[src/rtl/serial_adder.sv]
`default_nettype none
// ============================================================================
// Module      : serial_adder
// Description : Bit-serial add/subtract, one full-adder cell, LSB first,
//               WIDTH cycles per operation with carry-out and overflow flags.
// Revision    : 1.0 - initial release
// ============================================================================
module serial_adder #(
    parameter int WIDTH = 8
) (
    input  logic             clk,
    input  logic             rst,
    input  logic             start,
    input  logic             mode,
    input  logic [WIDTH-1:0] x,
    input  logic [WIDTH-1:0] y,
    input  logic             cin,
    output logic             busy,
    output logic             done,
    output logic [WIDTH-1:0] res,
    output logic             cout,
    output logic             ovf
);

    localparam int c_CW = $clog2(WIDTH);

    typedef enum logic [1:0] {
        IDLE = 2'd0,
        RUN  = 2'd1,
        DONE = 2'd2
    } state_t;

    state_t           r_state;
    state_t           w_next;
    logic [WIDTH-1:0] r_a;
    logic [WIDTH-1:0] r_b;
    logic             r_carry;
    logic [c_CW-1:0]  r_cnt;
    logic [WIDTH-2:0] r_sum;
    logic [WIDTH-1:0] r_res;
    logic             r_cout;
    logic             r_ovf;

    logic             w_accept;
    logic             w_last;
    logic             w_s;
    logic             w_c;
    logic [WIDTH-1:0] w_shift;

    assign w_accept = start && (r_state != RUN);
    assign w_last   = (r_cnt == c_CW'(WIDTH - 1));
    assign w_s      = r_a[0] ^ r_b[0] ^ r_carry;
    assign w_c      = (r_a[0] & r_b[0]) | (r_a[0] & r_carry) | (r_b[0] & r_carry);
    // New sum bit enters at the MSB; on the final bit this is the full result.
    assign w_shift  = {w_s, r_sum};

    always_ff @(posedge clk) begin
        if (rst) begin
            r_state <= IDLE;
        end else begin
            r_state <= w_next;
        end
    end

    always_comb begin
        w_next = r_state;
        busy   = 1'b0;
        done   = 1'b0;
        case (r_state)
            IDLE: begin
                if (start) w_next = RUN;
            end
            RUN: begin
                busy = 1'b1;
                if (w_last) w_next = DONE;
            end
            DONE: begin
                done = 1'b1;
                // A back-to-back request shows the new operation as busy already.
                busy = start;
                w_next = start ? RUN : IDLE;
            end
            default: w_next = IDLE;
        endcase
    end

    always_ff @(posedge clk) begin
        if (rst) begin
            r_a     <= '0;
            r_b     <= '0;
            r_carry <= 1'b0;
            r_cnt   <= '0;
            r_sum   <= '0;
            r_res   <= '0;
            r_cout  <= 1'b0;
            r_ovf   <= 1'b0;
        end else if (w_accept) begin
            r_a     <= x;
            r_b     <= mode ? ~y : y;
            r_carry <= cin ^ mode;
            r_cnt   <= '0;
        end else if (r_state == RUN) begin
            r_a     <= r_a >> 1;
            r_b     <= r_b >> 1;
            r_carry <= w_c;
            r_cnt   <= r_cnt + c_CW'(1);
            r_sum   <= w_shift[WIDTH-1:1];
            if (w_last) begin
                r_res  <= w_shift;
                r_cout <= w_c;
                r_ovf  <= r_carry ^ w_c;
            end
        end
    end

    assign res  = r_res;
    assign cout = r_cout;
    assign ovf  = r_ovf;

endmodule
`default_nettype wire

[config.mk]
export PLATFORM = ihp-sg13g2
export DESIGN_NAME = serial_adder
export DESIGN_NICKNAME = d
export VERILOG_FILES = /design/src/rtl/serial_adder.sv
export SDC_FILE = /design/constraint.sdc
export NUM_CORES = 1
export LEC_CHECK = 0
export BUFFER_PORTS_ARGS = -buffer_cell sg13g2_buf_2
export CAP_MARGIN = 30
export CORE_MARGIN = 20
export CORE_UTILIZATION = 40
export DETAILED_ROUTE_END_ITERATION = 6
export GPL_ROUTABILITY_DRIVEN = 0
export PLACE_DENSITY = 0.64
export SETUP_SLACK_MARGIN = 0.05
export SYNTH_ARGS = -nofsm -noshare
export SYNTH_HDL_FRONTEND = slang
export SYNTH_SLANG_ARGS = --single-unit
[constraint.sdc]
create_clock -name clk -period 2.6 [get_ports clk]
set_input_delay 0.39 -clock clk [delete_from_list [all_inputs] [get_ports clk]]
set_output_delay 0.39 -clock clk [all_outputs]
set_load 0.005 [all_outputs]
Yosys cells after proc, flatten, opt, wreduce, memory -nomap -nowiden
Cells that the tools add are included.
{"block": "word_totals", "inputBits": 21, "output_inout_bits": 12, "reg_bits": 39, "word_cells": 47}
{"block": "classes", "n_reduce_logical": 7, "bitwise_logic": 11, "addsub": 1, "eq_ne": 6, "n_mux": 13}
{"op": "2-to-1 mux 8 bit", "n": 5}
{"op": "inverter 8 bit", "n": 1}
{"op": "case mux 2 bit (3 select lines)", "n": 1}
{"op": "2-to-1 mux 1 bit", "n": 4}
{"op": "2-to-1 mux 2 bit", "n": 2}
{"op": "!= test 2 bit, second input constant", "n": 2}
{"op": "AND reduction 2 bit", "n": 2}
{"op": "bitwise XOR 1 bit", "n": 4}
{"op": "adder 3 x 1 -> 3 bit, second input constant", "n": 1}
{"op": "bitwise AND 1 bit", "n": 3}
{"op": "equality test 3 bit, second input constant", "n": 1}
{"op": "AND reduction 3 bit", "n": 1}
{"op": "equality test 2 x 1 -> 1 bit, second input constant", "n": 1}
{"op": "equality test 2 bit, second input constant", "n": 1}
{"op": "logical NOT 2 bit", "n": 1}
{"op": "!= test 2 x 1 -> 1 bit, second input constant", "n": 1}
{"op": "OR 1 bit", "n": 2}
{"op": "case mux 1 bit (2 select lines)", "n": 1}
{"op": "nonzero test 2 bit", "n": 1}
{"op": "OR reduction 2 bit", "n": 1}
{"op": "logical AND 1 bit", "n": 1}
{"op": "inverter 1 bit", "n": 1}

Longest topological paths before layout
Gate-level depths: netlist of the first run.
{"block": "depth", "word_depth": 5, "depth_mapped": 5, "mapped_depth_nobuf": 4}

Worst setup path after synthesis of the first run
No wires, ideal clock.
{"block": "synth_timing", "kind": "input to output", "startpoint": "input start", "endpoint": "output busy", "arrival_ns": 0.657, "setup_slack_ns": 1.553, "stages": 2, "n_path_buf": 1, "t_required_ns": 2.210, "path_cell_list": "buf_1 -> a21o_1"}
{"block": "synth_via", "elab_chain_cells": 1}
{"item": "from (decl)", "line": "13", "rtl": "input logic start,"}
{"item": "case mux 1 bit (2 select lines)", "line": "69", "rtl": "case (r_state)"}
{"item": "to (decl)", "line": "18", "rtl": "output logic busy,"}
No other way between the ends.

Worst setup path in the final report of the first run
{"block": "layout_timing", "startpoint": "register r_state[0]", "endpoint": "output busy"}
{"block": "layout_via", "elab_chain_cells": 2, "word_cells_on_any_way": 3, "classes_between": "eq/ne: 2; mux: 1"}
{"item": "from (decl)", "line": "33", "rtl": "state_t r_state;"}
{"item": "from (signal assigned)", "line": "61", "rtl": "r_state <= w_next;"}
{"item": "equality test 2 bit or equality test 2 x 1 -> 1 bit (tied branches)", "line": "69"}
{"item": "case mux 1 bit (2 select lines) (*)", "line": "69"}
Every way passes the cells marked *; elsewhere a longest branch is shown, timed or not.

==> results of run 1 <==
-- cell usage in the layout (no fill, tap or decap) --
| master | instances |
|---|---|
| a21o_1 | 1 |
| a21oi_1 | 36 |
| a221oi_1 | 1 |
| and4_1 | 1 |
| buf_1 | 18 |
| buf_2 | 33 |
| buf_4 | 9 |
| dfrbpq_1 | 39 |
| inv_1 | 2 |
| mux2_1 | 7 |
| nand2_1 | 47 |
| nand2b_1 | 2 |
| nand3_1 | 1 |
| nand3b_1 | 2 |
| nand4_1 | 2 |
| nor2_1 | 31 |
| nor2_2 | 1 |
| nor2b_1 | 3 |
| nor2b_2 | 1 |
| nor3_1 | 10 |
| nor3_2 | 2 |
| o21ai_1 | 4 |
| tiehi | 39 |
| xnor2_1 | 11 |
-- power groups by stage --
stage	clock network [mW]	registers, mW	logic, mW
after floorplan	0	0.861	0.0738
after global placement	0	0.866	0.0979
after detailed placement	0	0.866	0.0983
after CTS	0.275	0.856	0.0988
after global routing	0.299	0.857	0.113
final	0.262	0.856	0.0987
-- cell families after synthesis --
group           after synthesis  share of synthesized area [%]
mux                           7                          3.543
simple gates                103                          23.13
xor+xnor                     11                          4.453
buf+inv                      16                          4.504
other cells                   1                         0.2024
compound gates               42                          10.88
flops                        39                          53.29
-- cell usage after synthesis --
master	n
nand2b_1	2
nand4_1	2
nor2b_2	1
a21o_1	1
nor2b_1	3
xnor2_1	11
tiehi	1
a221oi_1	1
nor3_1	10
nor2_2	1
buf_1	9
buf_4	4
and4_1	1
nor3_2	2
buf_2	1
nand2_1	47
nand3b_1	2
nor2_1	31
mux2_1	7
nand3_1	1
o21ai_1	4
a21oi_1	36
buf_8	1
inv_1	1
dfrbpq_1	39
-- state kept, by name (all words and copies together), names as in the netlist --
signal,flops
r_sum,7
cout,1
res,8
r_cnt,3
ovf,1
r_a,8
r_carry,1
r_b,8
r_state,2
-- metal layers --
metal	routed length [microns]	part of all wire (%)
Metal5	0	0
Metal4	22	0.37
Metal3	2705	46
Metal2	3146	54
-- worst max-delay path, cell delays in order (launching register included) --
cell and delay (ns):
dfrbpq_1 0.22, nor2b_2 0.14, buf_1 0.17, a21o_1 0.12
buf_2 0.08
-- final cells by class --
| type | count | share of cell area (%) |
|---|---|---|
| clock inverter | 1 | 0.1274 |
| multi-input combinational | 163 | 35.26 |
| clock buffer | 9 | 3.059 |
| sequential | 39 | 44.73 |
| inverter | 1 | 0.1274 |
| timing repair buffer | 51 | 10.07 |
| tie | 39 | 6.627 |
-- worst min-delay path by stage --
stage / end
global placement: r_b[1]
global route: res[6]
detailed placement: r_b[1]
floorplan: res[0]
finish: r_b[2]
CTS: r_b[2]
-- per-stage QoR --
step / instances / util [%] / worst slack [ns] / power, mW
floorplan: 257 / - / 1.553 / 0.9352
global placement: 293 / 48.45 / 1.242 / 0.9634
detailed placement: 293 / 48.45 / 1.242 / 0.9643
CTS: 303 / 50.04 / 1.228 / 1.230
global route: 303 / 50.04 / 1.097 / 1.269
finish: 303 / 50.04 / 1.252 / 1.217
==> out/results.txt, run 1 <==
Synth-to-Final Area Change: 19.13%
Sequential element share of the synthesized area: 53.29%
Core area: 8535 sq um
Max Transition Viols Final: 0
CTS root buf: buf_4
WL per Instance: 19.39 microns
Worst slew pin tran: 0.2820 ns
Die height: 134.7 microns
Longest Clk Path Bufs: 2
Crit path launch type: flip-flop
# DRC: 0
CP Class: flip-flop to output port
CP Capture Point: busy
Post-layout min period: 1.348 ns
Core Rows: 24
Die X: 134.7 microns
Setup bufs post-CTS: 0
Worst EP required: 2.21 ns
GRT Total Usage: 4.866%
FF+latch area: 1911 sq um
# Max-Cap Violations: 0
Initial antenna violation count: 0
Vias in the first global route: 1688
Start point of the critical path: r_state[0]
Taps Inserted: 0
Clk sinks: 39
Largest net degree at the start of global routing: 9
Global-route wire length before repair: 9.662 mm
Cell-internal power: 1.014 mW
Drt pass-1 iters: 4
Final setup vio count: 0
Setup TNS: 0 ns
F_max: 742.0 MHz
Share of cells above drive strength 1: 15.18%
Port Buffer Count: 32
Synth area leaders: dfrbpq_1 (53%), nand2_1 (9.5%), a21oi_1 (9.1%)
FF+latch count, synth: 39
Comb pwr share: 8.1%
Hold Crit Depth: 2
Routed vias: 1570
R2r setup slk: 1.26 ns
Yosys warns: 1
# IOs: 33
DR vias/cell: 5.182
Most Crowded Layer GR: Metal2
Worst Clk Skew: 0.005771 ns
# diodes: 0
Hold Worst Slack: 0.2959 ns
Clock power frac: 21.6%
Post-DP Area: 4135 sq um
Synth top area share: 53.29%
FF-to-FF End: r_cnt[1]
Layout filler cell count: 507
CTS resizes: 0
1st-iter DRT viols: 70
NetSw: 0.2029 mW
Tcrit/Tclk final: 51.83%
Die ar.: 18140 sq um
Max VDD drop: 2.097 mV
Mapped Area: 3585 sq um
Clock transition at path regs: 0.04 ns
Critical path peak fanout: 8
Hold-fix buffers, CTS: 0
Metal4 Use GR: 0%
Initial Utilization: 42.01%
Hpwl dp: 4.441 mm
Pwr dens: 285.0 nW/um^2
CP endpoint kind: output port
Global Route Metal3 Usage: 7.836%
Sw Ratio: 16.67%
CTS buffer count: 9
Yosys cell types: 25
Mapped Cells: 219
Sequential power share: 70.3%
Reg2reg start: r_state[0]
Worst r2r path cells: 7
Grt ovf: 0
Max-fanout violation count: 0
RSZ-0062 raised after global routing: no
Launch point of the worst hold path: r_b[3]
Synth Area per Inst: 16.37 sq um
Arr. time, crit path: 0.96 ns
Metal2 usage: 12.16%
Leakage: 282.9 nW
Final wirelength: 5.874 mm
Fin area: 4271 sq um
Worst relative slew slack: 88.75%
Synth area leader: dfrbpq_1
NumNets Final: 325
Final ANT Viol Nets: 0
H-tree depth: 3
Multi-input logic area: 1506 sq um
Final Hold Fails: 0
Hold WC Path Type: flip-flop to flip-flop
CTS tree: done
Skew-Pair Late Insertion Delay: 0.23 ns
Outcome: finished, final reports clean
Note: power is estimated with default switching activity, not from simulation.
==> run 2: changes to the inputs <==
--- a/config.mk
+++ b/config.mk
@@ -5,13 +5,14 @@
 export SDC_FILE = /design/constraint.sdc
 export NUM_CORES = 1
 export LEC_CHECK = 0
+export ABC_AREA = 1
 export BUFFER_PORTS_ARGS = -buffer_cell sg13g2_buf_2
 export CAP_MARGIN = 30
 export CORE_MARGIN = 20
 export CORE_UTILIZATION = 40
 export DETAILED_ROUTE_END_ITERATION = 6
 export GPL_ROUTABILITY_DRIVEN = 0
-export PLACE_DENSITY = 0.64
+export PLACE_DENSITY = 0.66
 export SETUP_SLACK_MARGIN = 0.05
 export SYNTH_ARGS = -nofsm -noshare
 export SYNTH_HDL_FRONTEND = slang
==> constraint.sdc (replaced) <==
create_clock -name clk -period 1.14 [get_ports clk]
set_input_delay 0.171 -clock clk [delete_from_list [all_inputs] [get_ports clk]]
set_output_delay 0.171 -clock clk [all_outputs]
set_load 0.005 [all_outputs]
==> out/results.txt, run 2 <==
Worst-path cell chain: inv_2 > nor2_2 > nor2_2 > buf_1 > nand2_1 > a21oi_1
Initial Utilization: 41.56%
Final Hold Fails: 0
Die X: 133.7 microns
Tcrit/Tclk final: 84.28%
Mapped Area: 3511 sq um
Max VDD drop: 4.025 mV
Synth Area per Inst: 15.26 sq um
Max Transition Viols Final: 0
Largest net degree at the start of global routing: 9
Synth top area share: 54.42%
Vias in the first global route: 1707
Sequential element share of the synthesized area: 54.42%
Crit path buf inv count: 2
Tot Pwr: 2.757 mW
Critical path peak fanout: 8
CP Class: flip-flop to flip-flop
Clk sinks: 39
CTS resizes: 0
Final WS setup: 0.1792 ns
Setup bufs post-CTS: 0
Yosys cell types: 20
Largest family of logic cells by synthesized area: simple AND/OR/NAND/NOR gates
# Max-Cap Violations: 0
RSZ-0062 raised after global routing: no
Taps Inserted: 0
Synth-to-Final Area Change: 21.03%
CTS tree: done
CP endpoint kind: flip-flop
Grt ovf: 0
Pwr dens: 648.9 nW/um^2
Simple-gate share of the synthesized area: 25.01%
Core Rows: 24
# DRC: 0
Worst EP required: 1.24 ns
Worst path slowest cell: buf_1
# IOs: 33
Pre-CTS WS: 0.2077 ns
Final ANT Viol Nets: 0
Hold-fix buffers, CTS: 0
Yosys warns: 1
Reg2reg start: r_state[0]
Setup TNS: 0 ns
Most frequent cells in the layout: nand2_1 (46), dfrbpq_1 (39), tiehi (39), nor2_1 (33), buf_2 (33)
Crit path launch type: flip-flop
Die height: 133.7 microns
Utilization after layout: 50.30%
Global-route wire length before repair: 9.986 mm
Routed vias: 1578
Hpwl dp: 4.657 mm
Post-layout min period: 0.9608 ns
WL per Instance: 18.78 microns
Initial antenna violation count: 0
CP most frequent cell: nor2_2
DR WL Metal4: 41 microns
Drt pass-1 iters: 4
Post-synthesis compound-gate area fraction: 11.16%
CP delay by family, top: simple AND/OR/NAND/NOR gates
Worst slew pin tran: 0.1609 ns
XOR/XNOR Fraction of Synth Area: 4.134%
Max stage delay on crit path: 0.21 ns
Max-fanout violation count: 0
Synth area leaders: dfrbpq_1 (54%), nand2_1 (9.5%), nor2_1 (6.8%)
Die ar.: 17870 sq um
Clock transition at path regs: 0.04 ns
Skew-Pair Late Insertion Delay: 0.22 ns
Mux share of post-synthesis cell area: 0%
Outcome: finished, final reports clean
# diodes: 0
Metal3 wire length: 2.601 mm
Longest Clk Path Bufs: 2
Top FF cell, synth: dfrbpq_1
Hold Worst Slack: 0.1212 ns
NumNets Final: 339
Hold WC Path Type: primary input to flip-flop
CTS buffer count: 9
Port Buffer Count: 32
R2r setup slk: 0.18 ns
Final wirelength: 5.952 mm
DR vias/cell: 4.978
Start point of the critical path: r_state[0]
Launch point of the worst hold path: rst
Top-count cell post-synth: nand2_1
CTS root buf: buf_4
Worst Clk Skew: 0.004042 ns
Synth area leader: dfrbpq_1
Post-synth top cells: nand2_1 (46), dfrbpq_1 (39), nor2_1 (33), a21oi_1 (26), o21ai_1 (16)
F_max: 1041 MHz
H-tree depth: 3
Mapped Cells: 230
Layout filler cell count: 517
Final setup vio count: 0
GRT Total Usage: 5.085%
Worst relative slew slack: 93.58%
Arr. time, crit path: 1.06 ns
Max layer used: Metal4
Leakage: 274.9 nW
Core area: 8448 sq um
FF+latch count, synth: 39
Metal2 wire length: 3.309 mm
Commonest non-fill, non-tap cell in the layout: nand2_1
Share of cells above drive strength 1: 16.72%
1st-iter DRT viols: 35
run 2: final cells by class:
class	instances	area [sq um]	share of cell area (%)
clock buffers	9	130.6	3.074
clock inverters	1	5.443	0.1281
repair buffers	47	401.0	9.436
tie cells	39	283.0	6.661
flip-flops and latches	39	1911	44.96
multi-input cells	164	1415	33.30
inverters	18	103.4	2.434
run 2: layer usage:
metal   vias to the layer above  GRT usage [%]
Metal1                      899              -
Metal2                      668          13.18
Metal3                       11          7.849
Metal4                        0              0
Metal5                        -              0
run 2: path summary, 6_finish.rpt:
check | end | cells past startpoint
worst min register to register | r_sum[0] | 2
worst max register to register | r_a[4] | 6
worst min-delay path | r_a[1] | 2
worst max-delay path | r_a[4] | 6
run 2: power by group:
group	internal [mW]	switching (mW)
logic	0.0853	0.131
clock network	0.292	0.297
registers	1.93	0.0246
run 2: metrics by stage:
step                instance area, sq um  instances
floorplan                           3787        268
global placement                    4113        307
detailed placement                  4113        307
CTS                                 4249        317
global route                        4249        317
finish                              4249        317
run 2: worst reg2reg max path, stage delays in order (launching register included):
cell      delay [ns]
dfrbpq_1        0.20
inv_2           0.04
nor2_2          0.06
nor2_2          0.15
buf_1           0.21
nand2_1         0.10
a21oi_1         0.08
run 2: kinds of logic after synthesis:
kind of cell,after synthesis
XOR/XNOR,10
AND/OR/NAND/NOR,111
flip-flops,39
AO/OA/AOI/OAI,43
buffers and inverters,26
other,1
==> run 3: changes to the inputs <==
--- a/config.mk
+++ b/config.mk
@@ -5,14 +5,14 @@
 export SDC_FILE = /design/constraint.sdc
 export NUM_CORES = 1
 export LEC_CHECK = 0
-export ABC_AREA = 1
+export ABC_AREA = 0
 export BUFFER_PORTS_ARGS = -buffer_cell sg13g2_buf_2
 export CAP_MARGIN = 30
 export CORE_MARGIN = 20
 export CORE_UTILIZATION = 40
 export DETAILED_ROUTE_END_ITERATION = 6
 export GPL_ROUTABILITY_DRIVEN = 0
-export PLACE_DENSITY = 0.66
+export PLACE_DENSITY = 0.64
 export SETUP_SLACK_MARGIN = 0.05
 export SYNTH_ARGS = -nofsm -noshare
 export SYNTH_HDL_FRONTEND = slang
==> constraint.sdc (replaced) <==
create_clock -name clk -period 0.9 [get_ports clk]
set_input_delay 0.135 -clock clk [delete_from_list [all_inputs] [get_ports clk]]
set_output_delay 0.135 -clock clk [all_outputs]
set_load 0.005 [all_outputs]
==> out/results.txt, run 3 (synthesis results as in run 1) <==
CTS tree: done
NumNets Final: 342
Synth-to-Final Area Change: 28.59%
Failing checks: negative setup slack
Hold WC Path Type: primary input to flip-flop
Routed vias: 1619
Drt pass-1 iters: 4
Setup TNS: -0.1413 ns
Max VDD drop: 10.16 mV
GRT Total Usage: 4.991%
Final setup vio count: 8
Global-route wire length before repair: 9.979 mm
Crit path launch type: flip-flop
CP Class: flip-flop to output port
Die ar.: 18140 sq um
CTS buffer count: 9
Max stage delay on crit path: 0.18 ns
RSZ-0062 raised after global routing: yes
Hold-fix buffers, CTS: 0
Worst Clk Skew: 0.005793 ns
Final ANT Viol Nets: 0
Largest net degree at the start of global routing: 9
Pre-CTS WS: 0.0008413 ns
Outcome: complete, but fails checks
Initial antenna violation count: 0
Worst-path cell chain: nor2b_2 > buf_8 > a21o_1 > buf_2
Tcrit/Tclk final: 103.7%
Die height: 134.7 microns
Worst path slowest cell: dfrbpq_1
Post-layout min period: 0.9330 ns
# Max-Cap Violations: 0
Worst EP required: 0.76 ns
# diodes: 0
Layout filler cell count: 514
1st-iter DRT viols: 78
F_max: 1072 MHz
CP endpoint kind: output port
Clk sinks: 39
Core area: 8535 sq um
CTS root buf: buf_4
Leakage: 260.8 nW
Die X: 134.7 microns
Metal2 wire length: 3.224 mm
Taps Inserted: 0
Core Rows: 24
Metal3 wire length: 2.744 mm
Skew-Pair Late Insertion Delay: 0.22 ns
DR WL Metal4: 27 microns
Final Hold Fails: 0
WL per Instance: 18.74 microns
DR vias/cell: 5.059
Worst slew pin tran: 0.1636 ns
# IOs: 33
Grt ovf: 0
Longest Clk Path Bufs: 2
Most frequent cells in the layout: tiehi (39), buf_2 (39), dfrbpq_1 (38), nand2_1 (35), a21oi_1 (32)
Pwr dens: 773.4 nW/um^2
R2r setup slk: -0.02 ns
Max Transition Viols Final: 0
Final WS setup: -0.03296 ns
Clock transition at path regs: 0.04 ns
Share of cells above drive strength 1: 25.31%
# DRC: 0
H-tree depth: 3
Max-fanout violation count: 0
Vias in the first global route: 1707
Critical path peak fanout: 4
Hpwl dp: 4.507 mm
Port Buffer Count: 32
Initial Utilization: 42.01%
Worst relative slew slack: 93.48%
Arr. time, crit path: 0.80 ns
Final wirelength: 5.996 mm
==> run 3: cell types whose count changed in the layout (fill, tap and decap cells not counted), sizes merged, moves of 7 or more <==
cell   previous run  this run
a21oi            26        36
buf              56        77
inv              19         2
mux2              0         7
nand3             9         1
nor3              4        12
o21ai            16         4
==> run 3: worst paths after layout <==
| check | from | endpoint | cells after the start |
|---|---|---|---|
| max | r_state[0] | busy | 4 |
| min reg2reg | r_b[6] | r_b[5] | 2 |
| max reg2reg | r_state[0] | cout | 5 |
| min | rst | r_a[7] | 2 |
==> run 3: report_power, final <==
part	total [mW]	internal [mW]	switching (mW)
Clock	0.760	0.370	0.390
Sequential	2.47	2.43	0.0331
Combinational	0.338	0.163	0.175
==> run 3: repair_timing <==
action	CTS	global route
cloned	0	0
pin swaps	8	0
endpoints found under the setup margin	37	39
setup buffers	8	1
resized for setup	30	5
==> run 3: metrics by stage <==
stage	power, mW	hold WS [ns]	cells	util, %	instance area (sq um)
after floorplan	2.702	0.2619	257	-	3861
after global placement	2.799	0.2838	302	49.72	4244
after detailed placement	2.803	0.2848	302	49.72	4244
after CTS	3.592	0.06712	320	53.81	4592
after global routing	3.711	0.05853	320	54.02	4610
final	3.566	0.07221	320	54.02	4610
==> run 3: area by class of cell <==
class                           count  area [sq um]  area share (%)
Sequential cell                    39          1912           41.48
Multi-Input combinational cell    163          1575           34.16
Timing Repair Buffer               68         698.5           15.15
Tie cell                           39         283.0           6.139
Clock buffer                        9         130.6           2.834
Clock inverter                      1         5.443          0.1181
Inverter                            1         5.443          0.1181
==> run 3: metal layers <==
layer	part of all wire, %	vias to the layer above	global-route usage (%)
Metal3	46	10	7.975
Metal1	-	919	-
Metal4	0.45	0	0
Metal2	54	690	12.56
Metal5	0	-	0
==> run 3: worst max-delay path, delay by kind of cell (launching register included) <==
kind,cells,cell delay [ns]
compound gates,1,0.07
buf+inv,2,0.18
flops,1,0.18
simple gates,1,0.15
